File: config.mk
export PLATFORM = ihp-sg13g2
export DESIGN_NAME = bitcnt_arbiter
export DESIGN_NICKNAME = d
export VERILOG_FILES = /design/src/rtl/bitcnt_arbiter.sv
export SDC_FILE = /design/constraint.sdc
export NUM_CORES = 1
export LEC_CHECK = 0
export CORE_MARGIN = 22
export CORE_UTILIZATION = 33
export CTS_BUF_LIST = sg13g2_buf_8
export DETAILED_ROUTE_END_ITERATION = 6
export DONT_BUFFER_PORTS = 1
export SETUP_SLACK_MARGIN = 0.3
export SKIP_CTS_REPAIR_TIMING = 1
export SYNTH_ARGS = -nofsm -noshare
export SYNTH_HDL_FRONTEND = slang
export SYNTH_SLANG_ARGS = --single-unit
File: constraint.sdc
create_clock -name clk -period 3.93 [get_ports clk]
set_input_delay 0.1965 -clock clk [delete_from_list [all_inputs] [get_ports clk]]
set_output_delay 0.1965 -clock clk [all_outputs]
set_load 0.005 [all_outputs]
File: src/rtl/bitcnt_arbiter.sv
// Shared iterative bit-count unit (clz / ctz / cpop) serving two issue lanes.
// Requests are arbitrated round-robin, the operand is scanned STEP bits per
// cycle from the top, and one tagged result is returned per operation.
module bitcnt_arbiter #(
    parameter int XLEN = 32,
    parameter int STEP = 4,
    parameter int TAGW = 5
) (
    input  logic            clk,
    input  logic            rst_n,
    input  logic            flush,
    input  logic            l0_valid,
    output logic            l0_ready,
    input  logic [1:0]      l0_op,
    input  logic [XLEN-1:0] l0_src,
    input  logic [TAGW-1:0] l0_tag,
    input  logic            l1_valid,
    output logic            l1_ready,
    input  logic [1:0]      l1_op,
    input  logic [XLEN-1:0] l1_src,
    input  logic [TAGW-1:0] l1_tag,
    output logic            resp_valid,
    input  logic            resp_ready,
    output logic            resp_lane,
    output logic [TAGW-1:0] resp_tag,
    output logic [XLEN-1:0] resp_result,
    output logic            busy
);

    localparam int NCHUNK = XLEN / STEP;
    localparam int CW     = $clog2(XLEN) + 1;
    localparam int CHW    = (NCHUNK > 1) ? $clog2(NCHUNK) : 1;
    localparam int LZW    = $clog2(STEP) + 1;

    localparam logic [1:0] OP_CLZ  = 2'b00;
    localparam logic [1:0] OP_CTZ  = 2'b01;
    localparam logic [1:0] OP_CPOP = 2'b10;

    typedef enum logic [1:0] {ST_IDLE, ST_RUN, ST_DONE} state_t;

    state_t            state_reg, state_next;
    logic              rr_ptr_reg, rr_ptr_next;
    logic [1:0]        op_reg, op_next;
    logic [TAGW-1:0]   tag_reg, tag_next;
    logic              lane_reg, lane_next;
    logic [XLEN-1:0]   shift_reg, shift_next;
    logic [CW-1:0]     count_reg, count_next;
    logic [CHW-1:0]    chunk_reg, chunk_next;
    logic              resp_valid_reg, resp_valid_next;
    logic              resp_lane_reg, resp_lane_next;
    logic [TAGW-1:0]   resp_tag_reg, resp_tag_next;
    logic [XLEN-1:0]   resp_result_reg, resp_result_next;

    logic              grant_lane;
    logic              accept;
    logic [XLEN-1:0]   sel_src;
    logic [XLEN-1:0]   sel_src_rev;
    logic [1:0]        sel_op;
    logic [STEP-1:0]   chunk_bits;
    logic [LZW-1:0]    chunk_lz;
    logic [LZW-1:0]    chunk_pop;
    logic              chunk_found;
    logic              last_chunk;

    // ctz is computed as clz of the bit-reversed operand
    assign sel_src = grant_lane ? l1_src : l0_src;
    assign sel_op  = grant_lane ? l1_op  : l0_op;
    for (genvar gi = 0; gi < XLEN; gi++) begin : g_rev
        assign sel_src_rev[gi] = sel_src[XLEN-1-gi];
    end

    assign chunk_bits = shift_reg[XLEN-1 -: STEP];
    assign last_chunk = (chunk_reg == CHW'(NCHUNK - 1));

    // Leading-zero count and population count of the chunk under examination
    always_comb begin
        chunk_lz    = '0;
        chunk_pop   = '0;
        chunk_found = 1'b0;
        for (int i = STEP - 1; i >= 0; i--) begin
            chunk_pop = chunk_pop + LZW'(chunk_bits[i]);
            if (!chunk_found) begin
                if (chunk_bits[i]) chunk_found = 1'b1;
                else               chunk_lz    = chunk_lz + LZW'(1);
            end
        end
    end

    // Arbitration, handshakes and next-state logic
    always_comb begin
        state_next       = state_reg;
        rr_ptr_next      = rr_ptr_reg;
        op_next          = op_reg;
        tag_next         = tag_reg;
        lane_next        = lane_reg;
        shift_next       = shift_reg;
        count_next       = count_reg;
        chunk_next       = chunk_reg;
        resp_valid_next  = resp_valid_reg;
        resp_lane_next   = resp_lane_reg;
        resp_tag_next    = resp_tag_reg;
        resp_result_next = resp_result_reg;

        grant_lane = (l0_valid && l1_valid) ? rr_ptr_reg : l1_valid;
        l0_ready   = (state_reg == ST_IDLE) && !flush && l0_valid && !grant_lane;
        l1_ready   = (state_reg == ST_IDLE) && !flush && l1_valid && grant_lane;
        accept     = l0_ready || l1_ready;

        if (flush) begin
            state_next      = ST_IDLE;
            resp_valid_next = 1'b0;
        end else begin
            case (state_reg)
                ST_IDLE: begin
                    if (accept) begin
                        op_next     = sel_op;
                        tag_next    = grant_lane ? l1_tag : l0_tag;
                        lane_next   = grant_lane;
                        shift_next  = (sel_op == OP_CTZ) ? sel_src_rev : sel_src;
                        count_next  = '0;
                        chunk_next  = '0;
                        rr_ptr_next = ~grant_lane;
                        state_next  = ST_RUN;
                    end
                end
                ST_RUN: begin
                    if (op_reg == OP_CLZ || op_reg == OP_CTZ) begin
                        if (chunk_bits != '0) begin
                            count_next = count_reg + CW'(chunk_lz);
                            state_next = ST_DONE;
                        end else begin
                            count_next = count_reg + CW'(STEP);
                            shift_next = shift_reg << STEP;
                            chunk_next = chunk_reg + CHW'(1);
                            if (last_chunk) state_next = ST_DONE;
                        end
                    end else if (op_reg == OP_CPOP) begin
                        count_next = count_reg + CW'(chunk_pop);
                        shift_next = shift_reg << STEP;
                        chunk_next = chunk_reg + CHW'(1);
                        if (last_chunk) state_next = ST_DONE;
                    end else begin
                        // reserved opcode: result stays zero
                        state_next = ST_DONE;
                    end
                end
                ST_DONE: begin
                    if (!resp_valid_reg) begin
                        resp_valid_next  = 1'b1;
                        resp_lane_next   = lane_reg;
                        resp_tag_next    = tag_reg;
                        resp_result_next = {{(XLEN-CW){1'b0}}, count_reg};
                    end else if (resp_ready) begin
                        resp_valid_next = 1'b0;
                        state_next      = ST_IDLE;
                    end
                end
                default: state_next = ST_IDLE;
            endcase
        end
    end

    // State and datapath registers
    always_ff @(posedge clk or negedge rst_n) begin
        if (!rst_n) begin
            state_reg       <= ST_IDLE;
            rr_ptr_reg      <= 1'b0;
            op_reg          <= '0;
            tag_reg         <= '0;
            lane_reg        <= 1'b0;
            shift_reg       <= '0;
            count_reg       <= '0;
            chunk_reg       <= '0;
            resp_valid_reg  <= 1'b0;
            resp_lane_reg   <= 1'b0;
            resp_tag_reg    <= '0;
            resp_result_reg <= '0;
        end else begin
            state_reg       <= state_next;
            rr_ptr_reg      <= rr_ptr_next;
            op_reg          <= op_next;
            tag_reg         <= tag_next;
            lane_reg        <= lane_next;
            shift_reg       <= shift_next;
            count_reg       <= count_next;
            chunk_reg       <= chunk_next;
            resp_valid_reg  <= resp_valid_next;
            resp_lane_reg   <= resp_lane_next;
            resp_tag_reg    <= resp_tag_next;
            resp_result_reg <= resp_result_next;
        end
    end

    assign resp_valid  = resp_valid_reg;
    assign resp_lane   = resp_lane_reg;
    assign resp_tag    = resp_tag_reg;
    assign resp_result = resp_result_reg;
    assign busy        = (state_reg != ST_IDLE);

endmodule

==> results of run 1 <==
## per-layer routing
metal	vias up	GRT usage (%)	routed length [um]
Metal1	1696	-	-
Metal2	1541	13.8	8170
Metal3	70	7.98	6560
Metal4	0	0	362
Metal5	-	0	0
## kinds of logic after synthesis
group                  after synthesis  share of synthesized area (%)
flip-flops                          65                           41.4
AND/OR/NAND/NOR                    158                           17.3
other                                1                         0.0944
multiplexers                        80                           18.9
AO/OA/AOI/OAI                       93                           12.6
buffers and inverters               75                           9.37
XOR/XNOR                             2                          0.378
## power by group through the flow
stage               logic, mW  clock network, mW  registers, mW
floorplan               0.660                  0           1.34
global placement        0.697                  0           1.40
detailed placement      0.718                  0           1.41
CTS                     0.720              0.531           1.40
global route            0.811              0.558           1.42
finish                  0.725              0.523           1.40
## cells in the final DEF (no fill, tap or decap), drive strengths merged, types with 6 or more instances in the layout
cell	count
o21ai	24
a21o	9
mux2	80
nor3	8
nand2	76
dfrbpq	65
a221oi	6
a21oi	23
inv	27
nand3	6
nand2b	8
a22oi	31
and2	10
nor2	25
buf	52
tielo	26
nor2b	8
## worst max-delay path, delay by kind of cell (launching register included)
kind            cells  cell delay [ns]
compound gates      2             0.65
mux                 1             0.23
buf+inv             3             0.74
simple gates        3             0.23
flops               1             0.18
## cell type report
cell class / instances / area [um2] / area share [%]
Clock buffer: 17 / 401 / 5.03
Sequential cell: 65 / 3180 / 39.9
Clock inverter: 15 / 81.6 / 1.02
Inverter: 12 / 65.3 / 0.819
Multi-Input combinational cell: 333 / 3780 / 47.4
Tie cell: 26 / 189 / 2.37
Timing Repair Buffer: 36 / 270 / 3.39
## metrics by stage
stage | instances | instance area [um2]
finish | 504 | 7970
global route | 504 | 7970
CTS | 503 | 7950
detailed placement | 471 | 7470
global placement | 471 | 7470
floorplan | 499 | 7870
## worst paths after layout
path / start / end / slack, ns / depth (start not counted)
min in group clk: l0_valid / rr_ptr_reg$_DFFE_PN0P_ / 0.12 / 2
setup / recovery: rr_ptr_reg$_DFFE_PN0P_ / shift_reg[19]$_DFFE_PN0P_ / 1.79 / 9
setup reg to reg: rr_ptr_reg$_DFFE_PN0P_ / shift_reg[19]$_DFFE_PN0P_ / 1.79 / 9
hold reg to reg: rr_ptr_reg$_DFFE_PN0P_ / rr_ptr_reg$_DFFE_PN0P_ / 0.30 / 2
hold / removal: rst_n / resp_tag[3]$_DFFE_PN0P_ / 0.07 / 0
max in group asynchronous: rst_n / shift_reg[13]$_DFFE_PN0P_ / 3.81 / 0
## synth_stat cells (all sizes together)
cell	n	area share, %
nand2b	8	1.0
nor4	3	0.71
nor3	8	0.94
and2	10	1.2
nand2	76	7.2
nor2b	8	0.94
mux2	80	19
nand3b	5	0.83
buf	63	8.5
a21o	9	1.5
o21ai	24	2.8
nand4	1	0.14
xor2	1	0.19
dfrbpq	65	41
nor2	25	2.4
or2	4	0.47
or3	2	0.33
inv	12	0.85
xnor2	1	0.19
a221oi	6	1.1
or4	2	0.38
tielo	1	0.094
a22oi	31	4.4
a21oi	23	2.8
nand3	6	0.71
==> impl_metrics.env, run 1 <==
export IMPL_powerDensity_nw_per_um2=332
export IMPL_layout_drive_gt1_share_pct=4.56
export IMPL_vdd_drop_max_mv=2.18
export IMPL_io_buffers=0
export IMPL_tritoncts="done"
export IMPL_dr_first_iter_drc_count=222
export IMPL_cp_slowest_stage_delay_ns=0.51
export IMPL_io_pins=126
export IMPL_setup_worst_path_end_class="flip-flop"
export IMPL_drt_pass1_iterations=5
export IMPL_cts_root_buf="buf_8"
export IMPL_start_util_pct=33.4
export IMPL_clk_pin_slew_worst_paths_ns=0.03
export IMPL_die_area_um2=38700
export IMPL_p_seq_share_pct=52.8
export IMPL_die_width_um=197
export IMPL_pwr_share_clk_pct=19.8
export IMPL_worstPathArrival_ns=2.25
export IMPL_power_leakage_nw=976
export IMPL_core_um2=23000
export IMPL_status="finished, violations left"
export IMPL_final_core_util_pct=34.6
export IMPL_fin_skew_ns=0.00660
export IMPL_grt_pass1_wl_mm=23.3
export IMPL_crit_slowest_cell="a221oi_1"
export IMPL_violations="fanout limit"
export IMPL_hold_worst_slack_ns=0.0678
export IMPL_required_ns=4.04
export IMPL_wl_per_cell_um=29.9
export IMPL_rsz0062_at_grt="false"
export IMPL_ys_ff_latch=65
export IMPL_worst_slew_pin_slew_ns=0.609
export IMPL_grt_max_degree=66
export IMPL_syn_to_final_growth_pct=3.63
export IMPL_num_rows=40
export IMPL_finalCritPeriodShare_pct=54.4
export IMPL_hp_class="primary input to async pin"
export IMPL_wirelength_mm=15.1
export IMPL_cts_max_path_buffers=2
export IMPL_place_ws_ns=1.74
export IMPL_fmaxAchievable_mhz=468
export IMPL_finalMaxSlewViolations=0
export IMPL_path_cells="nand2b_2 > a21o_1 > a221oi_1 > buf_1 > buf_1 > buf_1 > mux2_1 > nand2_1 > nand2_1"
export IMPL_finalNetCount=575
export IMPL_synth_area_per_cell_um2=16.2
export IMPL_setup_tns_ns=0
export IMPL_clock_latency_ns=0.23
export IMPL_clock_sinks=65
export IMPL_grt_overflow=0
export IMPL_critical_path_class="flip-flop to flip-flop"
export IMPL_well_tap_count=0
export IMPL_drv_fanout=1
export IMPL_synth_cell_types=34
export IMPL_maxCapViolCount=0
export IMPL_slew_headroom_pct=75.7
export IMPL_internal_power_mw=1.93
export IMPL_antenna_found_initial=0
export IMPL_yosysSeqAreaShare_pct=41.4
export IMPL_viasPerCell=6.56
export IMPL_dieHeight_um=197
export IMPL_h_tree_depth=4
export IMPL_syn_inst=474
export IMPL_netSwitchingFraction_pct=27.2
export IMPL_gp_congestion=0.594
export IMPL_largest_reg_flops=32
export IMPL_num_vias=3307
export IMPL_final_fill_count=1483
export IMPL_ys_warn_count=1
export IMPL_path_max_fanout=8
export IMPL_power_mw=2.65
export IMPL_start_kind="flip-flop"
export IMPL_detail_route_antenna_nets=0
export IMPL_combPwrFrac_pct=27.4
export IMPL_hpwl_mm=12.2
export IMPL_fin_crit_ns=2.14
export IMPL_final_setup_viol_count=0
export IMPL_grt_pass1_vias=3463
export IMPL_grt_usage_pct=5.28
export IMPL_setup_ws_ns=1.79
export IMPL_insertedDiodeCount=0
export IMPL_synth_area_um2=7690
export IMPL_finalHoldViolCount=0
export IMPL_drc_errors=0
export IMPL_cts_buffers_inserted=17
export IMPL_p_sw_mw=0.719
export IMPL_path_common_cell="buf_1"
No activity file was read; power rests on OpenSTA's default activity.
==> run 2, diff against run 1 <==
- clock period: 3.93 -> 2.1 ns (I/O delays scaled with it)
==> impl_metrics.env, run 2 (synthesis gave the netlist of run 1 again) <==
export IMPL_cts_max_path_buffers=2
export IMPL_start_kind="flip-flop"
export IMPL_r2r_start="rr_ptr_reg$_DFFE_PN0P_"
export IMPL_well_tap_count=0
export IMPL_crit_slowest_cell="a221oi_1"
export IMPL_place_area_um2=7520
export IMPL_io_pins=126
export IMPL_die_area_um2=38700
export IMPL_die_width_um=197
export IMPL_largest_reg_flops=32
export IMPL_required_ns=2.20
export IMPL_critical_path_class="flip-flop to flip-flop"
export IMPL_dieHeight_um=197
export IMPL_cp_slowest_stage_delay_ns=0.30
export IMPL_finalNetCount=579
export IMPL_io_buffers=0
export IMPL_worst_slew_pin_slew_ns=0.331
export IMPL_setup_tns_ns=0
export IMPL_path_common_cell="nand2_1"
export IMPL_final_core_util_pct=34.9
export IMPL_wl_per_cell_um=29.6
export IMPL_finalCritPeriodShare_pct=76.6
export IMPL_final_setup_viol_count=0
export IMPL_final_area_um2=8020
export IMPL_antenna_found_initial=0
export IMPL_violations="hold timing, fanout limit"
export IMPL_start_util_pct=33.4
export IMPL_gp_congestion=0.601
export IMPL_r2r_worst_path_cells=8
export IMPL_grt_pass1_vias=3409
export IMPL_finalHoldViolCount=29
export IMPL_drc_errors=0
export IMPL_cts_buffers_inserted=17
export IMPL_setup_worst_path_end_class="flip-flop"
export IMPL_syn_to_final_growth_pct=4.27
export IMPL_grt_pass1_wl_mm=23.0
export IMPL_reg2reg_slack_ns=0.49
export IMPL_maxCapViolCount=0
export IMPL_vdd_drop_max_mv=11.3
export IMPL_num_rows=40
export IMPL_layout_commonest_cell="mux2_1"
export IMPL_drv_fanout=1
export IMPL_wirelength_mm=15.1
export IMPL_grt_overflow=0
export IMPL_grt_usage_pct=5.20
export IMPL_slew_headroom_pct=86.8
export IMPL_insertedDiodeCount=0
export IMPL_path_max_fanout=8
export IMPL_final_fill_count=1487
export IMPL_fin_skew_ns=0.00853
export IMPL_fmaxAchievable_mhz=622
export IMPL_h_tree_depth=4
export IMPL_finalMaxSlewViolations=0
export IMPL_timing_rr_end="shift_reg[12]$_DFFE_PN0P_"
export IMPL_core_um2=23000
export IMPL_rsz0062_at_grt="false"
export IMPL_status="finished, violations left"
export IMPL_fin_crit_ns=1.61
export IMPL_hold_worst_slack_ns=-0.0174
export IMPL_viasPerCell=6.46
export IMPL_clock_sinks=65
export IMPL_clk_pin_slew_worst_paths_ns=0.03
export IMPL_powerDensity_nw_per_um2=618
export IMPL_power_leakage_nw=975
export IMPL_power_mw=4.96
export IMPL_worstPathArrival_ns=1.71
export IMPL_hpwl_mm=12.2
export IMPL_clock_latency_ns=0.23
export IMPL_grt_max_degree=66
export IMPL_tritoncts="done"
export IMPL_detail_route_antenna_nets=0
export IMPL_layout_drive_gt1_share_pct=5.12
export IMPL_path_cells="nand2b_2 > and2_1 > a221oi_1 > buf_2 > buf_1 > mux2_1 > nand2_1 > nand2_1"
export IMPL_drt_pass1_iterations=5
export IMPL_hp_class="primary input to async pin"
export IMPL_num_vias=3283
export IMPL_dr_first_iter_drc_count=178
export IMPL_cts_root_buf="buf_8"
export IMPL_final_cell_mix="80 x mux2_1, 75 x nand2_1, 65 x dfrbpq_1"
## run 2: cell types whose count changed in the layout (fill, tap and decap cells not counted)
cell	change
buf_2	+2
buf_8	+1
buf_1	+1
## run 2: final cells by class
cell class | instances | area (um2) | share of cell area [%]
clock buffers | 17 | 401 | 5.00
clock inverters | 15 | 81.6 | 1.02
inverters | 12 | 65.3 | 0.814
multi-input cells | 333 | 3780 | 47.1
flip-flops and latches | 65 | 3180 | 39.7
tie cells | 26 | 189 | 2.35
repair buffers | 40 | 319 | 3.98
## run 2: where the power goes
| part | internal, mW | switching [mW] |
|---|---|---|
| logic | 0.638 | 0.734 |
| clock network | 0.609 | 0.365 |
| registers | 2.37 | 0.242 |
## run 2: critical path: cells and delay by family, from the launching register on
family                 cells  cell delay [ns]
AOI/OAI and AO/OA          1             0.30
buffers and inverters      2             0.45
DFF                        1             0.18
muxes                      1             0.21
and+or+nand+nor            4             0.36
## run 2: worst max-delay path by stage
| stage | from | endpoint | slack [ns] | cells after the start |
|---|---|---|---|---|
| after floorplan | rr_ptr_reg$_DFFE_PN0P_ | shift_reg[1]$_DFFE_PN0P_ | 0.86 | 8 |
| after global placement | rr_ptr_reg$_DFFE_PN0P_ | shift_reg[15]$_DFFE_PN0P_ | 0.50 | 10 |
| after detailed placement | rr_ptr_reg$_DFFE_PN0P_ | shift_reg[17]$_DFFE_PN0P_ | 0.43 | 10 |
| after CTS | rr_ptr_reg$_DFFE_PN0P_ | shift_reg[17]$_DFFE_PN0P_ | 0.42 | 10 |
| after global routing | rr_ptr_reg$_DFFE_PN0P_ | shift_reg[12]$_DFFE_PN0P_ | 0.37 | 8 |
| final | rr_ptr_reg$_DFFE_PN0P_ | shift_reg[12]$_DFFE_PN0P_ | 0.49 | 8 |
## run 2: per-stage QoR
stage | std cells | worst slack [ns] | hold slack, ns
2_1_floorplan | 499 | 0.859 | 0.202
3_3_place_gp | 475 | 0.505 | 0.162
3_5_place_dp | 475 | 0.432 | 0.164
4_1_cts | 507 | 0.419 | -0.0859
5_1_grt | 508 | 0.371 | 0.0000355
6_report | 508 | 0.492 | -0.0174
## run 2: metal layers
layer	GRT usage [%]	share of wire, %	vias up	wire length, um
Metal1	-	-	1707	-
Metal2	13.7	56	1504	8390
Metal3	7.79	43	70	6400
Metal4	0.0230	1.8	2	265
Metal5	0	0.0066	-	1
==> run 3, diff against run 2 <==
- clock period: 2.1 -> 1.7 ns (I/O delays scaled with it)
==> impl_metrics.env, run 3 (synthesis gave the netlist of run 1 again) <==
export IMPL_fmaxAchievable_mhz=755
export IMPL_path_common_cell="buf_4"
export IMPL_grt_usage_pct=5.36
export IMPL_rsz0062_at_grt="false"
export IMPL_start_kind="flip-flop"
export IMPL_cts_max_path_buffers=2
export IMPL_finalHoldViolCount=0
export IMPL_num_vias=3388
export IMPL_io_buffers=0
export IMPL_required_ns=1.79
export IMPL_die_area_um2=38700
export IMPL_well_tap_count=0
export IMPL_syn_to_final_growth_pct=8.16
export IMPL_grt_overflow=0
export IMPL_clock_sinks=65
export IMPL_layout_drive_gt1_share_pct=8.80
export IMPL_gp_congestion=0.589
export IMPL_tritoncts="done"
export IMPL_fin_crit_ns=1.32
export IMPL_worstPathArrival_ns=1.42
export IMPL_grt_max_degree=66
export IMPL_wl_metal4_um=639
export IMPL_dr_first_iter_drc_count=232
export IMPL_vdd_drop_max_mv=5.89
export IMPL_h_tree_depth=4
export IMPL_cp_slowest_stage_delay_ns=0.17
export IMPL_hp_class="primary input to flip-flop"
export IMPL_clock_latency_ns=0.23
export IMPL_final_cell_mix="80 x mux2_1, 74 x nand2_1, 63 x dfrbpq_1"
export IMPL_worst_slew_pin_slew_ns=0.481
export IMPL_path_cells="nand2b_2 > and2_2 > a221oi_1 > buf_4 > buf_4 > mux2_1 > nand2_1 > a22oi_1"
export IMPL_violations="fanout limit"
export IMPL_finalMaxSlewViolations=0
export IMPL_power_leakage_nw=965
export IMPL_core_um2=23000
export IMPL_place_area_um2=7560
export IMPL_powerDensity_nw_per_um2=752
export IMPL_layout_cells_non_filler=523
export IMPL_cts_buffers_inserted=17
export IMPL_post_place_cells=478
export IMPL_path_max_fanout=8
export IMPL_io_pins=126
export IMPL_finalCritPeriodShare_pct=77.9
export IMPL_wl_metal3_mm=6.57
export IMPL_hpwl_mm=12.4
export IMPL_final_area_um2=8320
export IMPL_grt_pass1_vias=3347
export IMPL_finalNetCount=594
export IMPL_start_util_pct=33.4
export IMPL_hold_worst_slack_ns=0.0246
export IMPL_final_setup_viol_count=0
export IMPL_setup_worst_path_end_class="flip-flop"
export IMPL_cts_root_buf="buf_8"
export IMPL_layout_commonest_cell="mux2_1"
export IMPL_largest_reg_flops=32
export IMPL_detail_route_antenna_nets=0
export IMPL_wl_metal2_mm=8.95
export IMPL_grt_pass1_wl_mm=23.5
export IMPL_antenna_found_initial=0
export IMPL_setup_tns_ns=0
export IMPL_clk_pin_slew_worst_paths_ns=0.03
export IMPL_slew_headroom_pct=80.8
export IMPL_viasPerCell=6.48
export IMPL_drv_fanout=5
export IMPL_die_width_um=197
export IMPL_insertedDiodeCount=0
export IMPL_fin_skew_ns=0.00417
export IMPL_num_rows=40
export IMPL_drc_errors=0
export IMPL_status="finished, violations left"
export IMPL_crit_slowest_cell="dfrbpq_1"
export IMPL_wirelength_mm=16.2
export IMPL_drt_pass1_iterations=4
export IMPL_critical_path_class="flip-flop to flip-flop"
export IMPL_dieHeight_um=197
export IMPL_maxCapViolCount=0
export IMPL_wl_per_cell_um=30.9
[run 3: critical path: cells and delay by family (launching register included)]
family                 cells  cell delay [ns]
AND/OR/NAND/NOR            3             0.31
multiplexers               1             0.17
flip-flops                 1             0.17
buffers and inverters      2             0.29
AO/OA/AOI/OAI              2             0.24
[run 3: cell type report]
cell class              instances  area [um2]
clock buffers                  17         401
clock inverters                15        81.6
fillers                      1461       14700
inverters                      12        65.3
multi-input cells             333        3790
flip-flops and latches         65        3190
tie cells                      26         189
repair buffers                 55         601
[run 3: routing by layer]
layer / track usage, % / share of wire (%) / vias up
Metal1: - / - / 1740
Metal3: 7.83 / 41 / 106
Metal4: 0.0346 / 4.0 / 3
Metal2: 14.4 / 55 / 1539
Metal5: 0 / 0.068 / -
[run 3: path summary, 6_finish.rpt]
path	cells past startpoint	start	slack (ns)	end
worst max-delay path	8	rr_ptr_reg$_DFFE_PN0P_	0.38	shift_reg[29]$_DFFE_PN0P_
worst min-delay path	2	flush	0.02	state_reg[0]$_DFFE_PN0P_
worst max register to register	8	rr_ptr_reg$_DFFE_PN0P_	0.38	shift_reg[29]$_DFFE_PN0P_
worst min register to register	2	rr_ptr_reg$_DFFE_PN0P_	0.29	rr_ptr_reg$_DFFE_PN0P_
max in group asynchronous	1	rst_n	0.90	resp_result[1]$_DFFE_PN0P_
min in group asynchronous	1	rst_n	0.35	shift_reg[11]$_DFFE_PN0P_
[run 3: report_power, final]
group / switching, mW / total (mW) / internal [mW]
Sequential: 0.315 / 3.24 / 2.93
Clock: 0.455 / 1.21 / 0.753
Combinational: 0.942 / 1.80 / 0.858
[run 3: per-stage QoR]
step | setup slack (ns) | util [%] | total power [mW]
CTS | 0.223 | 35.0 | 6.18
global route | 0.274 | 36.2 | 6.59
finish | 0.375 | 36.2 | 6.25
floorplan | 0.459 | - | 4.62
detailed placement | 0.229 | 32.9 | 4.97
global placement | 0.275 | 32.9 | 4.89
